===== config.mk =====
export PLATFORM = ihp-sg13g2
export DESIGN_NAME = dmx6_dist
export DESIGN_NICKNAME = d
export VERILOG_FILES = /design/src/rtl/dmx6_pkg.sv /design/src/rtl/dmx6_dec.sv /design/src/rtl/dmx6_dist.sv
export SDC_FILE = /design/constraint.sdc
export NUM_CORES = 1
export LEC_CHECK = 0
export BUFFER_PORTS_ARGS = -buffer_cell sg13g2_buf_2
export CORE_MARGIN = 35
export CORE_UTILIZATION = 51
export CTS_BUF_LIST = sg13g2_buf_16
export DETAILED_ROUTE_END_ITERATION = 12
export PLACE_DENSITY = 0.79
export SLEW_MARGIN = 20
export SYNTH_ARGS = -nofsm -noshare
export SYNTH_HDL_FRONTEND = slang
export SYNTH_SLANG_ARGS = --single-unit

===== constraint.sdc =====
create_clock -name sys_clk -period 1.8 [get_ports sys_clk]
set_input_delay 0.36 -clock sys_clk [delete_from_list [all_inputs] [get_ports sys_clk]]
set_output_delay 0.36 -clock sys_clk [all_outputs]
set_load 0.02 [all_outputs]

===== src/rtl/dmx6_pkg.sv =====
// Shared definitions for the six-way slot datapath: slot count, last slot
// index, slot index type and the select-code decode used by both the read-side
// muxes and the write-side distributor.
package dmx6_pkg;

  localparam int NSLOT = 6;
  localparam logic [2:0] LASTSLOT = 3'd5;

  typedef logic [2:0] slot_t;

  // sel_2=0 addresses slots 0..3 directly; sel_2=1 picks 4 or 5 from sel_0
  // only, so codes 6 and 7 alias onto slots 4 and 5.
  function automatic logic [NSLOT-1:0] slot_onehot(input slot_t sel);
    logic [NSLOT-1:0] oh;
    oh = '0;
    if (sel[2]) begin
      oh[4 + int'(sel[0])] = 1'b1;
    end else begin
      oh[sel[1:0]] = 1'b1;
    end
    return oh;
  endfunction

endpackage


===== src/rtl/dmx6_dec.sv =====
// Combinational 3-bit slot index to 6-bit one-hot decoder with enable.
module dmx6_dec
  import dmx6_pkg::*;
(
  input  logic             en,
  input  slot_t            idx,
  output logic [NSLOT-1:0] oh
);

  // Decode only when enabled; a disabled decoder contributes no write strobe.
  always_comb begin
    oh = '0;
    if (en) begin
      oh = slot_onehot(idx);
    end
  end

endmodule


===== src/rtl/dmx6_dist.sv =====
// Registered 1-to-6 distributor: explicit load at a decoded select code, or
// round-robin push through ptr with a one-cycle frame pulse after slot 5.
// Priority per edge is clr, then ld, then push. All outputs are registered.
module dmx6_dist
  import dmx6_pkg::*;
#(
  parameter int WIDTH = 8
) (
  input  logic             sys_clk,
  input  logic             reset,
  input  logic [WIDTH-1:0] d,
  input  logic             sel_0,
  input  logic             sel_1,
  input  logic             sel_2,
  input  logic             ld,
  input  logic             push,
  input  logic             clr,
  output logic [WIDTH-1:0] q_0,
  output logic [WIDTH-1:0] q_1,
  output logic [WIDTH-1:0] q_2,
  output logic [WIDTH-1:0] q_3,
  output logic [WIDTH-1:0] q_4,
  output logic [WIDTH-1:0] q_5,
  output logic [NSLOT-1:0] vld,
  output slot_t            ptr,
  output logic             frame
);

  logic [WIDTH-1:0] q_r [NSLOT];
  logic             ld_en;
  logic             push_en;
  logic [NSLOT-1:0] ld_oh;
  logic [NSLOT-1:0] push_oh;
  logic [NSLOT-1:0] wr_oh;
  logic             at_last;

  // clr masks both write paths; ld masks push so at most one strobe is active.
  always_comb begin
    ld_en   = ~clr & ld;
    push_en = ~clr & ~ld & push;
    wr_oh   = ld_oh | push_oh;
    at_last = (ptr == LASTSLOT);
  end

  dmx6_dec u_dec_ld (
    .en  (ld_en),
    .idx ({sel_2, sel_1, sel_0}),
    .oh  (ld_oh)
  );

  dmx6_dec u_dec_push (
    .en  (push_en),
    .idx (ptr),
    .oh  (push_oh)
  );

  // Holding registers take d on their strobe; clr leaves them untouched.
  always_ff @(posedge sys_clk or posedge reset) begin
    if (reset) begin
      for (int i = 0; i < NSLOT; i++) begin
        q_r[i] <= '0;
      end
    end else begin
      for (int i = 0; i < NSLOT; i++) begin
        if (wr_oh[i]) begin
          q_r[i] <= d;
        end
      end
    end
  end

  // Valid flags, round-robin pointer (wraps at LASTSLOT) and frame pulse.
  always_ff @(posedge sys_clk or posedge reset) begin
    if (reset) begin
      vld   <= '0;
      ptr   <= '0;
      frame <= 1'b0;
    end else if (clr) begin
      vld   <= '0;
      ptr   <= '0;
      frame <= 1'b0;
    end else begin
      vld   <= vld | wr_oh;
      frame <= push_en & at_last;
      if (push_en) begin
        ptr <= at_last ? 3'd0 : ptr + 3'd1;
      end
    end
  end

  assign q_0 = q_r[0];
  assign q_1 = q_r[1];
  assign q_2 = q_r[2];
  assign q_3 = q_r[3];
  assign q_4 = q_r[4];
  assign q_5 = q_r[5];

endmodule

# Yosys cells after proc, flatten, opt, wreduce, memory -nomap -nowiden
# Cells that the tools add are included.
# word_totals
ff_bits	58
in_bits	16
output_inout_bits	58
# classes
addsub	3
order_cmp	8
n_eq_ne	1
mux	17
n_bitwise	8
reduce_logical	5
# ops
op	count
32-bit by 1-bit greater-or-equal comparator with 1-bit output, second input constant	2
32-bit by 5-bit less-than comparator with 1-bit output, second input constant	2
6-bit two-way mux	5
6-bit bitwise OR	2
3-bit two-way mux	3
3-bit by 1-bit adder with 4-bit output, first input constant	2
2-bit by 4-bit less-than comparator with 1-bit output, second input constant	2
1-bit demux with 3-bit select	2
1-bit two-way mux	5
1-bit bitwise AND	4
1-bit demux with 2-bit select	2
2-bit by 1-bit greater-or-equal comparator with 1-bit output, second input constant	2
1-bit logical AND	4
3-bit by 1-bit adder with 3-bit output, second input constant	1
3-bit equality test, second input constant	1
1-bit inverter	2
2-bit nonzero test	1

# Depth between registers and ports, before layout
# Gate-level depths: netlist (run 1).
# depth
depth_word	10
depth_mapped	5
depth_no_buf	4

# By module
# A second synthesis (run 1) with hierarchy kept.
# unflattened
cells_unflattened	167
area_unflattened_um2	4242.1
# modules_own_cells
module	n_inst	cells_per_inst	area_per_inst_um2	seq_area_each_um2
dmx6_dist	1	147	4057.0	2841.4
dmx6_dec at u_dec_push	1	10	94.3	0.0
dmx6_dec at u_dec_ld	1	10	90.7	0.0

# Worst setup path before layout (run 1)
# OpenSTA, ideal clock, no wires.
# synth_path
path_kind	in2reg
startpoint	input ld
endpoint	register q_r, in the netlist q_5[0]
arrival_ns	0.922
path_slack_ns	0.756
stages	5
cell_sequence	nand2b_2 -> nor3_1 -> a21o_1 -> buf_4 -> mux2_1
# synth_via
elab_chain_cells	5
# synth_lines
element	line	source
start: declaration	dmx6_dist.sv:15	input logic ld,
1-bit inverter	dmx6_dist.sv:40	push_en = ~clr & ~ld & push;
1-bit bitwise AND (2 in a row)	dmx6_dist.sv:40	
6-bit two-way mux	dmx6_dec.sv:13	if (en) begin
6-bit bitwise OR *	dmx6_dist.sv:41	wr_oh = ld_oh | push_oh;
end signal: indexed assignment	dmx6_dist.sv:61	q_r[i] <= '0;
end signal: indexed assignment	dmx6_dist.sv:66	q_r[i] <= d;
end: declaration	dmx6_dist.sv:29	logic [WIDTH-1:0] q_r [NSLOT];
# Mark *: on every way between the ends. The rest lies on a longest branch, timed or not.
# A chain may end at the register's enable or synchronous reset.

# Worst setup path in the final report (run 1)
# layout_path
startpoint	input ld
endpoint	register q_r, in the netlist q_1[0]
# Same word-level chain as after synthesis.

==> results.txt, run 1 <==
maxcap violations: 0
routed length per placed instance: 35.94 um
count leader, synth: dfrbpq_1
core area: 0.007887 mm2
failing checks: max-fanout violations
startpoint class of the critical path: input port
FP Rows: 23
Initial Util: 53.76%
CP max FO: 7
Post-DRT Antenna Nets: 0
Final Wtd Congestion: 0.5524
DR top layer: Metal4
initial antenna violation count: 0
data required time of the critical path: 1.89 ns
final setup fails: 0
grt ovf: 0
Metal3 routed WL: 4395 um
Worst EP arrival: 1.24 ns
power per cell area: 808.5 mW/mm2
area growth from synthesis to layout: 36.16%
final WL: 9812 um
hold path start: vld[1]
CP Capture Type: flip-flop
clk buf depth: 2
CTS clock-pin slew for the worst setup and hold paths: 0.02 ns
Die Area: 0.02598 mm2
via/cell ratio: 5.897
DR vias: 1610
Clock Sinks: 58
initial drt markers: 85
share of the synthesized area in the top cell type: 67.01%
pin count of the biggest net entering global routing: 17
skew final: 0.006500 ns
top cells by area, synth: dfrbpq_1 (67%), mux2_1 (21%), buf_4 (2.4%), a21oi_1 (1.5%), inv_1 (1.3%)
P_leak: 192.0 nW
status: complete, but fails checks
VDD IR max: 0.003752 V
Port Buffer Count: 73
Hold Buf Count CTS: 0
Max transition margin: 89.15%
share of cells above drive strength 1: 34.07%
worst-margin pin slew: 0.2720 ns
Final Instance Area: 0.005773 mm2
fmax: 867.2 MHz
syn_nets: 177
Post-synth top cells: dfrbpq_1 (58), mux2_1 (48), inv_1 (10), a21oi_1 (7), buf_4 (7)
Yosys reg bits: 58
IO Count: 74
distinct cell type count of the synthesized netlist: 20
pins over their fanout limit: 1
Die X: 161.2 um
ant diodes: 0
synthesized area: 0.004240 mm2
sequential area share after synthesis: 67.01%
Layout fillers: 300
CTS Buf Count: 17
H-tree depth: 4
Hold Crit Class: reg -> reg
vias in the first global route: 1682
Die Ht: 161.2 um
final net count: 285
n_taps: 0
mean post-synth cell area: 26.34 um2
Root Buffer: buf_16
post-route insts no fill: 273
WS Path Type: in -> reg
Post-CTS Setup Repair Bufs: 0
Synth area leader: dfrbpq_1
Tot GR Track Use: 5.155%
Main synth FF type: dfrbpq_1
Fin. Hold Viols: 0
RSZ-0062 raised after global routing: false
setup TNS: 0 ns
# resized after CTS: 0
Final period util: 64.06%
Post-DP HPWL: 7657 um
final hold slack: 0.2971 ns
Post-Synthesis Cells: 161
Initial DRT Pass Iterations: 4
worst skew pair latency: 0.21 ns
Final Total Pwr: 4.668 mW
Placed Instance Area: 0.004970 mm2
yosys warns: 1
wire length on Metal4: 188 um
Metal2 Wirelength: 5229 um
Residual DRC: 0
max-slew violation count: 0
first-pass GRT wire length: 14050 um
CTS tree: done
CP startpoint: ld
worst r2r src: ptr[1]
minimum clock period: 1.153 ns
placed cell count: 250
## cells by family after synthesis
family / count (synthesis) / synth area share, %
buffers and inverters: 17 / 3.680
AND/OR/NAND/NOR: 23 / 5.007
flip-flops: 58 / 67.01
AO/OA/AOI/OAI: 14 / 3.419
multiplexers: 48 / 20.54
XOR/XNOR: 1 / 0.3423
## cell type report
cell class | count | area [um2] | share of cell area, %
sequential | 58 | 2841 | 49.21
clock buffer | 17 | 771.1 | 13.36
inverter | 10 | 54.43 | 0.9428
multi-input combinational | 86 | 1243 | 21.53
clock inverter | 6 | 32.66 | 0.5657
timing repair buffer | 96 | 831.0 | 14.39
## worst max-delay path: stages
cell	delay, ns
buf_2	0.07
nand2b_2	0.14
nor3_2	0.13
a22oi_1	0.17
buf_1	0.20
mux2_1	0.18
## report_power, final
part / switching (mW) / internal (mW)
Clock: 0.478 / 1.37
Combinational: 0.347 / 0.285
Sequential: 0.0964 / 2.09
Total: 0.922 / 3.75
## through the flow
step           utilization [%]  setup WS [ns]
2_1_floorplan                -         0.2151
3_3_place_gp             63.01         0.4936
3_5_place_dp             63.01         0.4381
4_1_cts                  73.20         0.6683
5_1_grt                  73.20         0.6028
6_report                 73.20         0.6468
## registers in the layout, indices dropped and copies added (netlist names)
name and flops:
ptr 3, q_5 8, q_2 8, vld 6, frame 1, q_0 8
q_1 8, q_4 8, q_3 8
## path summary, 6_finish.rpt
| kind | endpoint | slack, ns | cells past startpoint |
|---|---|---|---|
| setup / recovery | q_1[0] | 0.65 | 6 |
| hold / removal | vld[1] | 0.30 | 2 |
| setup reg to reg | q_1[0] | 0.68 | 5 |
| hold reg to reg | vld[1] | 0.30 | 2 |
| max in group asynchronous | q_2[4] | 0.85 | 4 |
| min in group asynchronous | q_1[0] | 0.43 | 2 |
## cells in the final DEF, fill, tap and decap left out, drive strengths merged, types with 2 or more instances in the layout
master  synthesis  routed
nor3            4       4
a21oi           7       7
mux2           48      48
nand2           3       3
dfrbpq         58      58
buf             7     113
nor2b           3       3
nand2b          2       2
nor2            6       6
inv            10      16
and2            2       2
a22oi           5       5
## per-layer routing
layer | vias up | global-route usage (%)
Metal5 | - | 0
Metal4 | 0 | 0
Metal3 | 33 | 8.440
Metal2 | 745 | 12.60
Metal1 | 832 | -
(Power assumes the default switching activity.)
==> run 2, diff against run 1 <==
CORE_UTILIZATION = 46   (was 51)
PLACE_DENSITY = 0.76   (was 0.79)
clock period = 1 ns   (was 1.8 ns; I/O delays follow)
==> results.txt, run 2 (synthesis results as in run 1) <==
n_taps: 0 (unchanged)
via/cell ratio: 5.946 (was 5.897)
P_leak: 229.1 nW (was 192.0 nW)
core area: 0.008666 mm2 (was 0.007887 mm2)
setup TNS: 0 ns (unchanged)
Worst EP arrival: 1.01 ns (was 1.24 ns)
Die Ht: 166.0 um (was 161.2 um)
Max transition margin: 90.32% (was 89.15%)
status: complete, but fails checks (unchanged)
routed length per placed instance: 34.81 um (was 35.94 um)
failing checks: max-fanout violations (unchanged)
startpoint class of the critical path: flip-flop (was input port)
FP Rows: 24 (was 23)
pin count of the biggest net entering global routing: 17 (unchanged)
Hold Crit Class: in -> reg (was reg -> reg)
final net count: 292 (was 285)
final WL: 9747 um (was 9812 um)
WS Path Type: reg -> reg (was in -> reg)
sequential power share: 46.9% (about the same)
Die X: 166.0 um (was 161.2 um)
Psw: 1.631 mW (was 0.9221 mW)
Clock power frac: 39.4% (was 39.6%)
switching part of the total power: 19.45% (was 19.75%)
first-pass GRT wire length: 14220 um (was 14050 um)
pins over their fanout limit: 1 (unchanged)
R2R Setup Slk: 0.08 ns (was 0.68 ns)
Post-CTS Setup Repair Bufs: 0 (unchanged)
cell family with most CP delay: flip-flops (was buffers and inverters)
share of cells above drive strength 1: 37.86% (was 34.07%)
Root Buffer: buf_16 (unchanged)
Initial Util: 48.93% (was 53.76%)
Gate power share: 13.7% (was 13.5%)
IO Count: 74 (unchanged)
power per cell area: 1416 mW/mm2 (was 808.5 mW/mm2)
worst skew pair latency: 0.21 ns (about the same)
DR vias: 1665 (was 1610)
Tot GR Track Use: 4.836% (was 5.155%)
Final Wtd Congestion: 0.5605 (was 0.5524)
area growth from synthesis to layout: 39.71% (was 36.16%)
maxcap violations: 0 (unchanged)
Post-DRT Antenna Nets: 0 (unchanged)
CP max FO: 7 (unchanged)
ant diodes: 0 (unchanged)
critical-path cell list: and2_1 -> a22oi_1 -> buf_4 -> mux2_1 (was buf_2 -> nand2b_2 -> nor3_2 -> a22oi_1 -> buf_1 -> mux2_1)
Hold Buf Count CTS: 0 (unchanged)
Fin. Hold Viols: 0 (unchanged)
RSZ-0062 raised after global routing: false (unchanged)
CTS Buf Count: 17 (unchanged)
slowest CP cell: dfrbpq_1 (was buf_1)
Final period util: 92.04%
Initial DRT Pass Iterations: 4 (unchanged)
skew final: 0.002757 ns (was 0.006500 ns)
internal power: 6.757 mW (was 3.745 mW)
CP Capture Type: flip-flop (unchanged)
worst-margin pin slew: 0.2428 ns (was 0.2720 ns)
fmax: 1086 MHz
data required time of the critical path: 1.09 ns (was 1.89 ns)
minimum clock period: 0.9204 ns
Clock Sinks: 58 (unchanged)
Final Total Pwr: 8.388 mW (was 4.668 mW)
most frequent cells in the layout: buf_2 (76), dfrbpq_1 (57), mux2_1 (48) (was buf_2 (74), dfrbpq_1 (58), mux2_1 (48))
Die Area: 0.02756 mm2 (was 0.02598 mm2)
clk buf depth: 2 (unchanged)
final hold slack: 0.1630 ns (was 0.2971 ns)
CTS tree: done (unchanged)
Port Buffer Count: 73 (unchanged)
final setup fails: 0 (unchanged)
Util after Layout: 68.36% (was 73.20%)
slowest cell delay on critical path: 0.23 ns (was 0.20 ns)
most common cell after layout, fill and taps aside: buf_2 (unchanged)
max-slew violation count: 0 (unchanged)
vias in the first global route: 1793 (was 1682)
Post-DP HPWL: 7689 um (was 7657 um)
Worst Path Buf+Inv: 1 (was 2)
Layout fillers: 378 (was 300)
Residual DRC: 0 (unchanged)
grt ovf: 0 (unchanged)
CTS clock-pin slew for the worst setup and hold paths: 0.02 ns (about the same)
initial drt markers: 88 (was 85)
initial antenna violation count: 0 (unchanged)
H-tree depth: 4 (unchanged)
VDD IR max: 0.01364 V (was 0.003752 V)
-- run 2: changes by cell type in the layout (fill, tap and decap cells not counted) --
cell / change
buf_1: -4
buf_2: +2
buf_4: +6
buf_8: +3
dfrbpq_1: -1
dfrbpq_2: +1
inv_1: -1
inv_2: +1
-- run 2: area by class of cell --
class / instances / area [um2] / area share, %
Inverter: 10 / 56.25 / 0.9495
Multi-Input combinational cell: 86 / 1243 / 20.98
Sequential cell: 58 / 2843 / 47.99
Clock buffer: 17 / 771.1 / 13.02
Clock inverter: 6 / 32.66 / 0.5513
Timing Repair Buffer: 103 / 978.0 / 16.51
-- run 2: layer usage --
metal   track usage (%)  wire length (um)  up-vias
Metal4          0.04701                95        0
Metal3            7.670              4342       20
Metal1                -                 -      842
Metal2            12.10              5309      803
Metal5                0                 0        -
-- run 2: stage by stage --
stage	instances	worst slack (ns)	instance area, um2
after CTS	280	0.02237	5913
after global routing	280	0.02293	5924
after global placement	257	-0.02984	5109
after detailed placement	257	-0.04083	5109
final	280	0.07958	5924
after floorplan	161	0.02985	4242
-- run 2: power by group through the flow --
stage	Clock, mW	Combinational (mW)	Sequential [mW]
final	3.31	1.15	3.93
after global routing	3.43	1.23	3.97
after CTS	3.34	1.18	3.94
after detailed placement	0	1.17	3.95
after global placement	0	1.15	3.95
after floorplan	0	0.317	4.20
-- run 2: worst paths after layout --
| path | startpoint | to | cells after the start |
|---|---|---|---|
| min in group asynchronous | reset | q_3[7] | 2 |
| worst min-delay path | clr | ptr[0] | 2 |
| worst max register to register | ptr[1] | q_3[3] | 4 |
| max in group asynchronous | reset | q_3[3] | 4 |
| worst min register to register | vld[4] | vld[4] | 2 |
| worst max-delay path | ptr[1] | q_3[3] | 4 |
-- run 2: timing repair --
| item | in CTS | in global routing |
|---|---|---|
| endpoints found under the hold margin | 0 | 0 |
| gates resized for setup | 0 | 2 |
| endpoints found under the setup margin | 0 | 14 |
==> run 3, diff against run 2 <==
CORE_UTILIZATION = 55   (was 46)
PLACE_DENSITY = 0.85   (was 0.76)
clock period = 1.1 ns   (was 1 ns; I/O delays follow)
==> results.txt, run 3 (synthesis results as in run 1) <==
status: complete, but fails checks (unchanged)
failing checks: max-fanout violations (unchanged)
WS Path Type: reg -> reg (unchanged)
DR vias: 1595 (was 1665)
worst-margin pin slew: 0.2040 ns (was 0.2428 ns)
slowest cell delay on critical path: 0.23 ns (about the same)
reg2reg path depth: 5 (was 4)
share of cells above drive strength 1: 38.04% (was 37.86%)
RSZ-0062 raised after global routing: false (unchanged)
Worst Path Buf+Inv: 1 (unchanged)
final net count: 288 (was 292)
Root Buffer: buf_16 (unchanged)
Max transition margin: 91.86% (was 90.32%)
CP Capture Type: flip-flop (unchanged)
Crit. path cell count: 5 (was 4)
worst r2r dst: q_4[2] (was q_3[3])
Port Buffer Count: 73 (unchanged)
worst hold path endpoint: vld[5] (was ptr[0])
P_leak: 152.1 nW (was 229.1 nW)
slowest CP cell: dfrbpq_1 (unchanged)
startpoint class of the critical path: flip-flop (unchanged)
setup TNS: 0 ns (unchanged)
Tot GR Track Use: 5.474% (was 4.836%)
Hold Crit Class: in -> reg (unchanged)
data required time of the critical path: 1.19 ns (was 1.09 ns)
Post-CTS Setup Repair Bufs: 0 (unchanged)
Final Total Pwr: 7.649 mW (was 8.388 mW)
max-slew violation count: 0 (unchanged)
switching part of the total power: 19.74% (was 19.45%)
worst skew pair latency: 0.21 ns (about the same)
area growth from synthesis to layout: 38.34% (was 39.71%)
fmax: 1001 MHz (was 1086 MHz)
grt ovf: 0 (unchanged)
Clock Sinks: 58 (unchanged)
skew final: 0.005086 ns (was 0.002757 ns)
Initial Util: 58.37% (was 48.93%)
Post-DRT Antenna Nets: 0 (unchanged)
pre-CTS WS: 0.01265 ns (was -0.04083 ns)
sequential power share: 46.8% (was 46.9%)
clk buf depth: 2 (unchanged)
Hold Buf Count CTS: 0 (unchanged)
Post-DP HPWL: 7356 um (was 7689 um)
ant diodes: 0 (unchanged)
CTS tree: done (unchanged)
power per cell area: 1304 mW/mm2 (was 1416 mW/mm2)
# resized after CTS: 0 (unchanged)
most common cell after layout, fill and taps aside: buf_2 (unchanged)
CTS Buf Count: 17 (unchanged)
vias in the first global route: 1711 (was 1793)
Gate power share: 13.6% (was 13.7%)
Final period util: 90.85% (was 92.04%)
maxcap violations: 0 (unchanged)
H-tree depth: 4 (unchanged)
Die X: 157.8 um (was 166.0 um)
first-pass GRT wire length: 13950 um (was 14220 um)
via/cell ratio: 5.779 (was 5.946)
Layout fillers: 236 (was 378)
core area: 0.007265 mm2 (was 0.008666 mm2)
Die Area: 0.02490 mm2 (was 0.02756 mm2)
pin count of the biggest net entering global routing: 17 (unchanged)
initial drt markers: 116 (was 88)
FP Rows: 22 (was 24)
IO Count: 74 (unchanged)
Final Wtd Congestion: 0.5677 (was 0.5605)
pins over their fanout limit: 1 (unchanged)
Clock power frac: 39.5% (was 39.4%)
Residual DRC: 0 (unchanged)
CP max FO: 6 (was 7)
initial antenna violation count: 0 (unchanged)
internal power: 6.139 mW (was 6.757 mW)
final worst setup slack: 0.1007 ns (was 0.07958 ns)
VDD IR max: 0.008012 V (was 0.01364 V)
routed length per placed instance: 36.43 um (was 34.81 um)
critical-path cell list: nand2b_1 -> nor2_1 -> a22oi_1 -> buf_1 -> mux2_1 (was and2_1 -> a22oi_1 -> buf_4 -> mux2_1)
cell family with most CP delay: flip-flops (unchanged)
n_taps: 0 (unchanged)
register area: 0.002841 mm2 (was 0.002843 mm2)
Fin. Hold Viols: 0 (unchanged)
CTS clock-pin slew for the worst setup and hold paths: 0.02 ns (about the same)
R2R Setup Slk: 0.10 ns (was 0.08 ns)
final WL: 10060 um (was 9747 um)
Util after Layout: 80.74% (was 68.36%)
Die Ht: 157.8 um (was 166.0 um)
Initial DRT Pass Iterations: 4 (unchanged)
worst r2r src: ptr[2] (was ptr[1])
hold path start: clr (unchanged)
hold depth: 2 (unchanged)
most frequent cells in the layout: buf_2 (81), dfrbpq_1 (58), mux2_1 (48) (was buf_2 (76), dfrbpq_1 (57), mux2_1 (48))
Worst EP arrival: 1.09 ns (was 1.01 ns)
Psw: 1.510 mW (was 1.631 mW)
final setup fails: 0 (unchanged)
Multi-input gate area: 0.001243 mm2 (unchanged)
minimum clock period: 0.9993 ns (was 0.9204 ns)
==> run 3: worst max-delay path by stage <==
stage | from | to | slack (ns)
2_1_floorplan | ptr[0] | q_5[0] | 0.13
3_3_place_gp | ld | q_1[6] | 0.05
3_5_place_dp | ld | q_1[5] | 0.01
4_1_cts | ptr[2] | q_4[7] | 0.12
5_1_grt | ptr[2] | q_4[2] | 0.04
6_report | ptr[2] | q_4[2] | 0.10
==> run 3: through the flow <==
step           hold slack [ns]  cell area [um2]  cells
6_report                0.1834             5866    276
4_1_cts                 0.1663             5866    276
2_1_floorplan           0.3254             4242    161
3_3_place_gp            0.2796             5062    253
5_1_grt                 0.1842             5866    276
3_5_place_dp            0.2887             5062    253
==> run 3: cell type report <==
class | instances | area share, %
sequential | 58 | 48.44
multi-input combinational | 86 | 21.19
clock buffer | 17 | 13.15
clock inverter | 6 | 0.5568
timing repair buffer | 99 | 15.71
inverter | 10 | 0.9589
==> run 3: power by group through the flow <==
| stage | clock, mW | combinational [mW] | sequential (mW) |
|---|---|---|---|
| finish | 3.02 | 1.04 | 3.58 |
| global route | 3.12 | 1.13 | 3.61 |
| CTS | 3.04 | 1.08 | 3.59 |
| detailed placement | 0 | 1.06 | 3.59 |
| global placement | 0 | 1.04 | 3.59 |
| floorplan | 0 | 0.288 | 3.82 |
==> run 3: per-layer routing <==
metal   global-route usage (%)  part of all wire (%)  wire (um)
Metal5                       0                     0          0
Metal4                       0                  0.53         53
Metal3                   8.425                    43       4343
Metal2                   14.07                    56       5659
